$ cat src/rtl/soc_pkg.sv
// Shared LED-mode encoding and the LED pattern helper used by the PC phase tracker.
package soc_pkg;

    typedef enum logic [1:0] {
        ONEHOT = 2'd0,
        THERMO = 2'd1,
        FREEZE = 2'd2
    } led_mode_e;

    // Bit idx of an n-wide LED bank showing phase p; phase 0 lights the MSB.
    function automatic logic led_bit(input int n, input int p, input int idx, input logic thermo);
        logic on;
        on = 1'b0;
        if (idx < n) begin
            if (thermo) begin
                on = (idx >= n - 1 - p);
            end else begin
                on = (idx == n - 1 - p);
            end
        end
        return on;
    endfunction

endpackage

$ cat src/rtl/phase_filter.sv
// Dwell filter: a new phase is committed only after DWELL consecutive enabled samples agree.
module phase_filter
    import soc_pkg::*;
#(
    parameter int PW    = 4,
    parameter int DWELL = 4
) (
    input  logic          clock,
    input  logic          reset,
    input  logic          pc_en,
    input  logic [PW-1:0] raw,
    input  logic [PW-1:0] phase,
    output logic          commit,
    output logic [PW-1:0] cand
);

    localparam int DW = (DWELL < 2) ? 1 : $clog2(DWELL + 1);

    logic [PW-1:0] cand_q;
    logic [DW-1:0] dwell_q;
    logic [DW-1:0] dwell_d;
    logic [DW-1:0] run_len;

    // cand exposes the candidate as updated by this sample, so a DWELL=1 commit
    // can hand the top the new phase without waiting for cand_q.
    always_comb begin
        cand    = cand_q;
        dwell_d = dwell_q;
        run_len = '0;
        commit  = 1'b0;
        if (pc_en) begin
            if (raw == phase) begin
                dwell_d = '0;
            end else begin
                cand    = raw;
                run_len = (raw == cand_q) ? dwell_q + 1'b1 : DW'(1);
                if (run_len == DW'(DWELL)) begin
                    commit  = 1'b1;
                    dwell_d = '0;
                end else begin
                    dwell_d = run_len;
                end
            end
        end
    end

    always_ff @(posedge clock) begin
        if (reset) begin
            cand_q  <= '0;
            dwell_q <= '0;
        end else begin
            cand_q  <= cand;
            dwell_q <= dwell_d;
        end
    end

endmodule

$ cat src/rtl/pc_phase_tracker.sv
// Classifies the core fetch address into program phases, filters short excursions,
// and keeps per-phase cycle counters, a lap counter and the LED bank drive.
module pc_phase_tracker
    import soc_pkg::*;
#(
    parameter int WIDTH      = 32,
    parameter int NUM_PHASES = 10,
    parameter logic [NUM_PHASES-2:0][WIDTH-1:0] BOUNDS = {
        32'd2473, 32'd2411, 32'd2371, 32'd2179, 32'd2101,
        32'd2015, 32'd2005, 32'd1882, 32'd1870
    },
    parameter int DWELL      = 4,
    parameter int CNT_W      = 32
) (
    input  logic                          clock,
    input  logic                          reset,
    input  logic                          pc_en,
    input  logic [WIDTH-1:0]              programaddress,
    input  logic [1:0]                    mode,
    input  logic [$clog2(NUM_PHASES)-1:0] sel,
    output logic [NUM_PHASES-1:0]         led,
    output logic [$clog2(NUM_PHASES)-1:0] phase,
    output logic                          phase_strobe,
    output logic [CNT_W-1:0]              cycles,
    output logic [15:0]                   laps
);

    localparam int PW = $clog2(NUM_PHASES);

    logic [PW-1:0]         raw;
    logic [PW-1:0]         phase_q;
    logic [PW-1:0]         cand;
    logic                  commit;
    logic                  strobe_q;
    logic [15:0]           laps_q;
    logic [CNT_W-1:0]      cycles_q;
    logic [CNT_W-1:0]      cycles_d;
    logic [NUM_PHASES-1:0] led_q;
    logic [NUM_PHASES-1:0] led_d;
    logic [CNT_W-1:0]      counters [NUM_PHASES];

    // Word bounds are scaled to byte addresses; raw is the number of bounds passed.
    always_comb begin
        raw = '0;
        for (int i = 0; i < NUM_PHASES - 1; i++) begin
            if (programaddress >= (BOUNDS[i] << 2)) begin
                raw = raw + 1'b1;
            end
        end
    end

    phase_filter #(
        .PW    (PW),
        .DWELL (DWELL)
    ) u_filter (
        .clock  (clock),
        .reset  (reset),
        .pc_en  (pc_en),
        .raw    (raw),
        .phase  (phase_q),
        .commit (commit),
        .cand   (cand)
    );

    always_comb begin
        cycles_d = '0;
        for (int p = 0; p < NUM_PHASES; p++) begin
            if (sel == PW'(p)) begin
                cycles_d = counters[p];
            end
        end
    end

    // Freeze keeps the last picture; reserved mode 3 falls through to one-hot.
    always_comb begin
        led_d = led_q;
        if (mode != FREEZE) begin
            for (int i = 0; i < NUM_PHASES; i++) begin
                led_d[i] = led_bit(NUM_PHASES, int'(phase_q), i, mode == THERMO);
            end
        end
    end

    // Counters charge the phase held before any commit on the same sample.
    always_ff @(posedge clock) begin
        if (reset) begin
            phase_q  <= '0;
            strobe_q <= 1'b0;
            laps_q   <= '0;
            cycles_q <= '0;
            led_q    <= {1'b1, {(NUM_PHASES-1){1'b0}}};
            for (int p = 0; p < NUM_PHASES; p++) begin
                counters[p] <= '0;
            end
        end else begin
            strobe_q <= commit;
            cycles_q <= cycles_d;
            led_q    <= led_d;
            for (int p = 0; p < NUM_PHASES; p++) begin
                if (pc_en && (phase_q == PW'(p)) && (counters[p] != {CNT_W{1'b1}})) begin
                    counters[p] <= counters[p] + 1'b1;
                end
            end
            if (commit) begin
                phase_q <= cand;
                if ((cand < phase_q) && (laps_q != 16'hFFFF)) begin
                    laps_q <= laps_q + 16'd1;
                end
            end
        end
    end

    assign phase        = phase_q;
    assign phase_strobe = strobe_q;
    assign cycles       = cycles_q;
    assign laps         = laps_q;
    assign led          = led_q;

endmodule

$ cat config.mk
export PLATFORM = ihp-sg13g2
export DESIGN_NAME = pc_phase_tracker
export DESIGN_NICKNAME = d
export VERILOG_FILES = /design/src/rtl/soc_pkg.sv /design/src/rtl/phase_filter.sv /design/src/rtl/pc_phase_tracker.sv
export SDC_FILE = /design/constraint.sdc
export NUM_CORES = 1
export LEC_CHECK = 0
export BUFFER_PORTS_ARGS = -buffer_cell sg13g2_buf_4
export CAP_MARGIN = 20
export CELL_PAD_IN_SITES_DETAIL_PLACEMENT = 1
export CELL_PAD_IN_SITES_GLOBAL_PLACEMENT = 2
export CORE_MARGIN = 35
export CORE_UTILIZATION = 45
export CTS_BUF_LIST = sg13g2_buf_2 sg13g2_buf_4 sg13g2_buf_8
export DETAILED_ROUTE_END_ITERATION = 6
export GPL_ROUTABILITY_DRIVEN = 0
export GPL_TIMING_DRIVEN = 0
export MAX_ROUTING_LAYER = Metal4
export PLACE_DENSITY = 0.95
export SLEW_MARGIN = 20
export SYNTH_ARGS = -nofsm -noshare
export SYNTH_HDL_FRONTEND = slang
export SYNTH_SLANG_ARGS = --single-unit
$ cat constraint.sdc
create_clock -name clock -period 7.85 [get_ports clock]
set_clock_uncertainty 0.1 [all_clocks]
set_input_delay 0.785 -clock clock [delete_from_list [all_inputs] [get_ports clock]]
set_output_delay 0.785 -clock clock [all_outputs]
set_load 0.02 [all_outputs]
=== Word-level counts from Yosys, hierarchy flattened ===
Memories as Yosys holds them, arrays and structs flattened.
Index checks and enable logic that the tools add are counted.

* Add/sub/neg operators: 21
* $lt $le $gt $ge: 20
* Equality and inequality tests: 43
* Muxes and demuxes: 79
* Bitwise operators: 10
* Reductions and logical operators: 25

{| class="wikitable"
|+ Operators with widths
! cell !! count
|-
| 2-to-1 mux 32 bit || 20
|-
| adder 32 x 1 -> 32 bit (second input constant) || 10
|-
| inequality test 32 bit (second input constant) || 10
|-
| >= comparator 32 x 14 -> 1 bit (second input constant) || 5
|-
| >= comparator 32 x 13 -> 1 bit (second input constant) || 4
|-
| 2-to-1 mux 1 bit || 46
|-
| 2-to-1 mux 4 bit || 10
|-
| adder 4 x 1 -> 4 bit (second input constant) || 8
|-
| == test 4 x 3 -> 1 bit (second input constant) || 8
|-
| zero test 32 bit || 1
|-
| logical AND 1 bit || 21
|-
| == test 4 x 5 -> 1 bit (first input constant) || 4
|-
| >= comparator 4 x 5 -> 1 bit (first input constant) || 4
|-
| adder 16 x 1 -> 16 bit (second input constant) || 1
|-
| == test 4 x 2 -> 1 bit (second input constant) || 4
|-
| == test 4 bit (second input constant) || 4
|-
| inequality test 16 bit (second input constant) || 1
|-
| == test 3 x 5 -> 1 bit (first input constant) || 2
|-
| == test 5 bit (first input constant) || 2
|-
| >= comparator 3 x 5 -> 1 bit (first input constant) || 2
|-
| >= comparator 5 bit (first input constant) || 2
|-
| OR 1 bit || 10
|-
| 2-to-1 mux 3 bit || 3
|-
| == test 4 x 1 -> 1 bit (second input constant) || 2
|-
| other kinds (12) || 14
|}

* Bits in registers: 70
* RAM bits: 320
* Input port bits: 41
* Output and inout bits: 63
* Word-level logic and storage cells: 206
* Memories kept: 1

{| class="wikitable"
|+ Memory list
! memory !! words !! bits a word !! rd ports !! clocked after Yosys merged registers in !! wr ports !! RTL line !! text
|-
| counters || 10 || 32 || 10 || 0 || 10 || pc_phase_tracker.sv:40 || <nowiki>logic [CNT_W-1:0] counters [NUM_PHASES];</nowiki>
|}

=== Logic depth before layout (Yosys ltp) ===
Gate-level depths: netlist of the first run.

* Word-level depth: 25
* Gate-level depth with buffers: 24
* Gate-level depth less buffers: 13

=== Hierarchy ===
A second synthesis of the first run with hierarchy kept.

* Cells, all modules: 3184
* Area total of the unflattened synthesis: 46463.8 um^2

{| class="wikitable"
|+ Modules (own cells, without submodules)
! module !! times used !! cells an instance !! area an instance (um^2) !! seq. area each (um^2)
|-
| pc_phase_tracker || 1 || 3141 || 45709.0 || 18762.7
|-
| phase_filter || 1 || 43 || 754.8 || 342.9
|}

=== Worst setup path before layout of the first run ===
OpenSTA, ideal clock, no wires.

* Path kind: input to register
* Start point: input programaddress[17]
* End point: register laps_q[11], in the netlist laps[11]
* Setup time: 122 ps
* Arrival time: 2891 ps
* Data required time: 7628 ps
* Path slack: 4737 ps
* Cell stages on the path: 18
* Path buffers: 5
* Cells stage by stage: nor4_1 nand3_1 or2_1 buf_1 or4_1 buf_1 nand3_1 and4_1 a22oi_1 buf_2 a221oi_1 nand4_1 a21oi_1 o21ai_1 buf_2 buf_4 nor3_1 mux2_1

* Longest elaborated chain between the ends: 25
* Elaborated cells on any way between the ends: 38
* Those cells by class: 8 x add/sub; 10 x order compare; 3 x eq/ne; 15 x mux; 2 x reduce/logical

{| class="wikitable"
|+ Ends and longest elaborated chain
! item !! RTL line !! text
|-
| start: declaration || pc_phase_tracker.sv:18 || <nowiki>input logic [WIDTH-1:0] programaddress,</nowiki>
|-
| >= comparator 32 x 13 -> 1 bit || pc_phase_tracker.sv:46 || <nowiki>if (programaddress >= (BOUNDS[i] << 2)) begin</nowiki>
|-
| 2-to-1 mux 1 bit || pc_phase_tracker.sv:46 ||
|-
| adder 4 x 1 -> 4 bit || pc_phase_tracker.sv:47 || <nowiki>raw = raw + 1'b1;</nowiki>
|-
| 2-to-1 mux 4 bit || pc_phase_tracker.sv:46 ||
|-
| adder 4 x 1 -> 4 bit || pc_phase_tracker.sv:47 ||
|-
| 2-to-1 mux 4 bit || pc_phase_tracker.sv:46 ||
|-
| adder 4 x 1 -> 4 bit || pc_phase_tracker.sv:47 ||
|-
| 2-to-1 mux 4 bit || pc_phase_tracker.sv:46 ||
|-
| [4 not listed] || - ||
|-
| adder 4 x 1 -> 4 bit || pc_phase_tracker.sv:47 ||
|-
| 2-to-1 mux 4 bit || pc_phase_tracker.sv:46 ||
|-
| adder 4 x 1 -> 4 bit || pc_phase_tracker.sv:47 ||
|-
| 2-to-1 mux 4 bit || pc_phase_tracker.sv:46 ||
|-
| adder 4 x 1 -> 4 bit || pc_phase_tracker.sv:47 ||
|-
| 2-to-1 mux 4 bit (*) || pc_phase_tracker.sv:46 ||
|-
| branches (longest 6 deep; another with less-than comparator 4 bit) || - ||
|-
| AND reduction 2 bit (no line) (*) || - ||
|-
| end signal: assignment || pc_phase_tracker.sv:107 || <nowiki>laps_q <= laps_q + 16'd1;</nowiki>
|-
| end: declaration || pc_phase_tracker.sv:35 || <nowiki>logic [15:0] laps_q;</nowiki>
|}

Every way passes the cells marked *.
A chain may end at the register's enable or synchronous reset.

==> metrics.md, run 1 <==
| Metric | Value |
|---|---|
| Min-delay worst type | `reg2reg` |
| Most Frequent Cell on Critical Path | `buf_8` |
| CP max FO | `8` |
| Tapcell count | `0` |
| Share of layout cells above drive strength 1 | `9.73%` |
| # Post-CTS Setup Buffers | `0` |
| Routed vias | `24600` |
| Yosys warnings | `1` |
| Core ar. | `0.0976 sq mm` |
| Largest net degree at the start of global routing | `9` |
| Initial antenna violation count | `0` |
| DRC violation count after routing | `0` |
| Ports | `104` |
| TNS Setup | `0 ns` |
| Max Freq | `258 MHz` |
| Critical Path Sink Type | `register` |
| Layout area overhead | `14.7%` |
| Antenna viol nets, final | `0` |
| CTS Buf Count | `58` |
| Max-fanout violation count | `0` |
| Mapped Cells | `3117` |
| RSZ-0062 raised after global routing | `no` |
| Final Max Slew Viols | `0` |
| First-pass GRT wire length | `198000 um` |
| Synth top cells by count | `o21ai_1, dfrbpq_1, buf_1, nand2_1, nor2_1` |
| DP Wirelength | `112000 um` |
| Die width | `385 um` |
| Synth top area share | `42.8%` |
| Rows | `82` |
| Root buffer cell | `buf_8` |
| Crit path launch type | `register` |
| Vias in the first global route | `24400` |
| Avg Cell Area, Syn | `14.3 sq um` |
| Register area share after synthesis | `42.8%` |
| Routed length on Metal3 | `62100 um` |
| CTS tree | `done` |
| Clk pin slew, worst setup/hold paths | `0.04 ns` |
| Post-Syn Area | `0.0447 sq mm` |
| Sink Count | `390` |
| Initial Util | `45.8%` |
| DRT Wirelength | `137000 um` |
| DP Area | `0.0497 sq mm` |
| PortBufs | `85` |
| Wl on Metal2 | `66000 um` |
| MaxCap Viol Count | `0` |
| Power Density | `78.0 mW/mm^2` |
| CP max-delay cell | `nor4_2` |
| Cell area after layout | `0.0512 sq mm` |
| Largest stage delay on the critical path | `0.27 ns` |
| Initial DRC Count | `2023` |
| Final hold vios | `0` |
| Top_reg_cell synth | `dfrbpq_1` |
| Tmin final | `3.87 ns` |
| Max layer used | `Metal4` |
| Post_cts resized | `0` |
| Nets | `3825` |
| Synthesis-stage register bit count | `390` |
| Number of detailed-route iterations in the first pass | `5` |
| Slew @ Worst Pin | `0.492 ns` |
| Crit Path Class | `reg2reg` |
| Routed Metal4 length | `9030 um` |
| DIE AREA | `0.148 sq mm` |
| ANT cells | `0` |
| Status | `finished clean` |
| Routed length per placed instance | `36.2 um` |
| H-tree lvl count | `3` |
| Worst-skew pair later-pin latency | `0.35 ns` |
| Max clock buf depth | `3` |
| Synth unique cells | `36` |
| Max-slew headroom | `80.4%` |
| Count leader, synth | `o21ai_1` |
| Main area contributors after synthesis | `dfrbpq_1, o21ai_1, buf_1, nand2_1, a22oi_1` |
| Leak Pwr | `2760 nW` |
| Hold_buf cts | `0` |
| Final setup fails | `0` |
| Critical path arrival | `3.98 ns` |
| Cell taking the most area after synthesis | `dfrbpq_1` |
| Period utilization | `49.3%` |
| CP required | `7.96 ns` |
| GRT Residual Overflow | `0` |
| Via density | `6.49` |
| Max VDD drop | `0.00202 V` |
| All-Layer GR Usage | `16.1%` |
| Die Ht | `385 um` |
-- registers in the layout, indices dropped and copies added, names as in the netlist --
signal            cells
counters            320
cycles               32
laps                 16
led                  10
phase                 4
u_filter.cand_q       4
u_filter.dwell_q      3
phase_strobe          1
-- kinds of logic after synthesis --
group,count (synthesis),share of synthesized area (%)
and+or+nand+nor,1171,23.4
AOI/OAI and AO/OA,865,18.9
buffers and inverters,617,12.4
DFF,390,42.8
xor gates and xnor gates,49,1.59
muxes,24,0.975
other,1,0.0163
-- placed cells by master, fill, tap and decap left out, types with 106 or more instances in the layout --
master / Yosys / final
nand3_1: 161 / 161
tiehi: 1 / 390
nand2_1: 277 / 277
and2_1: 163 / 163
buf_1: 345 / 478
a22oi_1: 173 / 173
o21ai_1: 516 / 516
dfrbpq_1: 390 / 390
nor2_1: 224 / 224
buf_4: 49 / 134
buf_2: 121 / 121
a21oi_1: 106 / 106
-- power breakdown --
| group | switching (mW) | total, mW | internal (mW) |
|---|---|---|---|
| registers | 0.00113 | 2.69 | 2.69 |
| logic | 0.103 | 0.146 | 0.0417 |
| clock network | 0.547 | 1.16 | 0.610 |
-- cell type report --
cell class	instances	area (sq um)
buffer	549	5160
tie	390	2830
inverter	68	370
multi-input combinational	2109	20000
clock inverter	2	10.9
sequential	390	19100
clock buffer	65	1530
fill	6966	46400
timing repair buffer	218	2200
-- per-layer routing --
metal	up-vias	global-route usage [%]
Metal2	11700	28.3
Metal1	11800	-
Metal4	0	0.349
Metal3	1032	19.0
Metal5	-	-
-- per-stage QoR --
stage               setup slack (ns)  hold WS [ns]  total power [mW]  utilization (%)  cells
floorplan                       4.74         0.155              2.80                -   3506
global placement                4.20         0.169              2.84             49.9   3591
detailed placement              3.81         0.173              2.86             50.9   3724
CTS                             4.07         0.186              3.99             52.5   3791
global route                    3.84         0.208              4.08             52.5   3791
finish                          3.98         0.184              3.99             52.5   3791
-- worst max-delay path: cells and delay by family (launching register included) --
kind | cells | cell delay, ns
flops | 1 | 0.19
compound gates | 3 | 0.26
simple gates | 10 | 1.66
buf+inv | 13 | 1.53
-- path summary, 6_finish.rpt --
| path | from | to | slack (ns) | cells past startpoint |
|---|---|---|---|---|
| hold reg to reg | u_filter.dwell_q[2] | u_filter.dwell_q[2] | 0.18 | 2 |
| setup reg to reg | counters[7][3] | counters[7][18] | 3.98 | 26 |
| hold / removal | u_filter.dwell_q[2] | u_filter.dwell_q[2] | 0.18 | 2 |
| setup / recovery | counters[7][3] | counters[7][18] | 3.98 | 26 |
(Power assumes the default switching activity.)
==> inputs of run 2 (changes only) <==
--- a/config.mk
+++ b/config.mk
@@ -10,13 +10,13 @@
 export CELL_PAD_IN_SITES_DETAIL_PLACEMENT = 1
 export CELL_PAD_IN_SITES_GLOBAL_PLACEMENT = 2
 export CORE_MARGIN = 35
-export CORE_UTILIZATION = 45
+export CORE_UTILIZATION = 38
 export CTS_BUF_LIST = sg13g2_buf_2 sg13g2_buf_4 sg13g2_buf_8
 export DETAILED_ROUTE_END_ITERATION = 6
 export GPL_ROUTABILITY_DRIVEN = 0
 export GPL_TIMING_DRIVEN = 0
 export MAX_ROUTING_LAYER = Metal4
-export PLACE_DENSITY = 0.95
+export PLACE_DENSITY = 0.91
 export SLEW_MARGIN = 20
 export SYNTH_ARGS = -nofsm -noshare
 export SYNTH_HDL_FRONTEND = slang
==> constraint.sdc (replaced) <==
create_clock -name clock -period 3.25 [get_ports clock]
set_clock_uncertainty 0.1 [all_clocks]
set_input_delay 0.325 -clock clock [delete_from_list [all_inputs] [get_ports clock]]
set_output_delay 0.325 -clock clock [all_outputs]
set_load 0.02 [all_outputs]
==> run 2 against run 1 <==
Count of clock-buffer cells in the layout is the same. Hold slack worse by 0.00099 ns. Critical path depth fell by 1. Combinational power rose to 2.5 times the previous value. First-iteration DRC count fell by 10%. Design area grew 2.4%. Final cell count up 3.0%. Sequential cell count stayed put. Sequential share of layout area fell by 0.87 points. Non-clock buffer count up 112. Sequential power grew 140%. Global-route usage is 2.1 points lower. Critical path type unchanged. Critical endpoint is now counters[4][6]. Largest power group unchanged.
==> metrics.md, run 2 (synthesis results as in run 1) <==
| Metric | Value |
|---|---|
| Routed length per placed instance | `35.2 um (was 36.2 um)` |
| Ports | `104 (unchanged)` |
| MaxCap Viol Count | `0 (unchanged)` |
| CP max-delay cell | `and4_2 (was nor4_2)` |
| Metal4 Usage GRT | `0.669% (was 0.349%)` |
| Final hold vios | `0 (unchanged)` |
| Max-fanout violation count | `0 (unchanged)` |
| Max VDD drop | `0.00601 V (was 0.00202 V)` |
| DRT Wirelength | `137000 um (about the same)` |
| Initial Util | `38.7% (was 45.8%)` |
| CTS tree | `done (unchanged)` |
| GRT Metal2 Usage | `23.7% (was 28.3%)` |
| Share of layout cells above drive strength 1 | `11.0% (was 9.73%)` |
| Rows | `89 (was 82)` |
| Largest stage delay on the critical path | `0.22 ns (was 0.27 ns)` |
| Routed Metal4 length | `8970 um (was 9030 um)` |
| Root buffer cell | `buf_8 (unchanged)` |
| Worst setup path startpoint | `counters[4][2] (was counters[7][3])` |
| Max Freq | `311 MHz (was 258 MHz)` |
| DRC violation count after routing | `0 (unchanged)` |
| DP Wirelength | `109000 um (was 112000 um)` |
| Fillers | `8341 (was 6966)` |
| CP required | `3.37 ns (was 7.96 ns)` |
| GR peak layer | `Metal2 (unchanged)` |
| Reg2reg start | `counters[4][2] (was counters[7][3])` |
| Leak Pwr | `3810 nW (was 2760 nW)` |
| Status | `finished clean (unchanged)` |
| Hold_buf cts | `0 (unchanged)` |
| Die width | `413 um (was 385 um)` |
| Initial DRC Count | `1811 (was 2023)` |
| Hold slack | `0.183 ns (was 0.184 ns)` |
| Final core occ | `45.5% (was 52.5%)` |
| Final setup fails | `0 (unchanged)` |
| Tmin final | `3.22 ns (was 3.87 ns)` |
| Nets | `3937 (was 3825)` |
| Worst setup margin | `0.0344 ns (was 3.98 ns)` |
| Sink Count | `390 (unchanged)` |
| Period utilization | `98.9% (was 49.3%)` |
| Commonest non-fill, non-tap cells in the layout | `buf_1, o21ai_1, tiehi (was o21ai_1, buf_1, dfrbpq_1, tiehi, nand2_1)` |
| First-pass GRT wire length | `196000 um (was 198000 um)` |
| CP max FO | `8 (unchanged)` |
| Initial antenna violation count | `0 (unchanged)` |
| Die Ht | `413 um (was 385 um)` |
| Placed insts | `3724 (unchanged)` |
| Crit Path Class | `reg2reg (unchanged)` |
| Antenna viol nets, final | `0 (unchanged)` |
| Commonest non-fill, non-tap cell in the layout | `buf_1 (was o21ai_1)` |
| Non-filler instance count after layout | `3903 (was 3791)` |
| Metal3 GRT Util | `16.9% (was 19.0%)` |
| Vias in the first global route | `24200 (was 24400)` |
| Largest register FFs | `320 (unchanged)` |
| Number of detailed-route iterations in the first pass | `5 (unchanged)` |
| Clk pin slew, worst setup/hold paths | `0.04 ns (about the same)` |
| Most Frequent Cell on Critical Path | `buf_8 (unchanged)` |
| Critical path arrival | `3.34 ns (was 3.98 ns)` |
| GRT Residual Overflow | `0 (unchanged)` |
| Wl on Metal2 | `65400 um (was 66000 um)` |
| Largest net degree at the start of global routing | `9 (unchanged)` |
| All-Layer GR Usage | `14.0% (was 16.1%)` |
| Reg with most FFs | `counters (unchanged)` |
| Layout area overhead | `17.5% (was 14.7%)` |
| CTS Buf Count | `58 (unchanged)` |
| Post-Place Setup Slack | `-0.558 ns (was 3.81 ns)` |
| Max clock buf depth | `3 (unchanged)` |
| H-tree lvl count | `3 (unchanged)` |
| Routed length on Metal3 | `62900 um (was 62100 um)` |
| Final Max Slew Viols | `0 (unchanged)` |
| Tapcell count | `0 (unchanged)` |
| Worst-skew pair later-pin latency | `0.36 ns (was 0.35 ns)` |
| Routed vias | `24600 (about the same)` |
| Worst hold start | `u_filter.dwell_q[2] (unchanged)` |
| Slew @ Worst Pin | `0.467 ns (was 0.492 ns)` |
| Crit path launch type | `register (unchanged)` |
| Max-slew headroom | `81.4% (was 80.4%)` |
| Power Density | `184 mW/mm^2 (was 78.0 mW/mm^2)` |
| Critical Path Sink Type | `register (unchanged)` |
| Min-delay worst type | `reg2reg (unchanged)` |
| DIE AREA | `0.170 sq mm (was 0.148 sq mm)` |
| Core ar. | `0.115 sq mm (was 0.0976 sq mm)` |
| Via density | `6.30 (was 6.49)` |
| PortBufs | `85 (unchanged)` |
==> run 2: what timing repair did <==
action | 4_1_cts | 5_1_grt
setup buffers | 103 | 54
gates cloned | 0 | 0
pin swaps | 13 | 25
setup endpoints to repair | 146 | 227
gates resized for setup | 38 | 67
==> run 2: power by group <==
part	internal, mW	total, mW	switching (mW)
logic	0.115	0.365	0.250
clock network	1.47	2.80	1.33
registers	6.49	6.49	0.00255
==> run 2: final cells by class <==
class / instances / area [sq um] / area share [%]
Multi-Input combinational cell: 2109 / 20100 / 38.3
Sequential cell: 390 / 19100 / 36.4
Buffer: 539 / 5130 / 9.79
Timing Repair Buffer: 340 / 3390 / 6.47
Tie cell: 390 / 2830 / 5.39
Clock buffer: 65 / 1530 / 2.92
Inverter: 68 / 370 / 0.705
Clock inverter: 1 / 7.26 / 0.0138
Antenna cell: 1 / 5.44 / 0.0104
==> run 2: final timing paths <==
kind | to | slack [ns] | cells past startpoint
setup / recovery | counters[4][6] | 0.03 | 25
hold / removal | u_filter.dwell_q[2] | 0.18 | 2
setup reg to reg | counters[4][6] | 0.03 | 25
hold reg to reg | u_filter.dwell_q[2] | 0.18 | 2
==> run 2: critical path: cells and delay by family (launching register included) <==
family                 cells  cell delay, ns
and+or+nand+nor           11            1.49
AOI/OAI and AO/OA          2            0.23
buffers and inverters     12            1.08
DFF                        1            0.19
==> run 2: layer usage <==
metal	vias up	part of all wire, %
Metal5	-	0
Metal3	924	46
Metal4	0	6.5
Metal1	12100	-
Metal2	11600	48
==> run 2: per-stage QoR <==
step | TNS [ns] | instance area [sq um] | total power [mW]
2_1_floorplan | 0 | 47500 | 6.77
3_3_place_gp | -6.25 | 48700 | 6.87
3_5_place_dp | -34.73 | 49700 | 6.90
4_1_cts | -0.0453 | 52100 | 9.64
5_1_grt | -0.791 | 52500 | 9.88
6_report | 0 | 52500 | 9.66
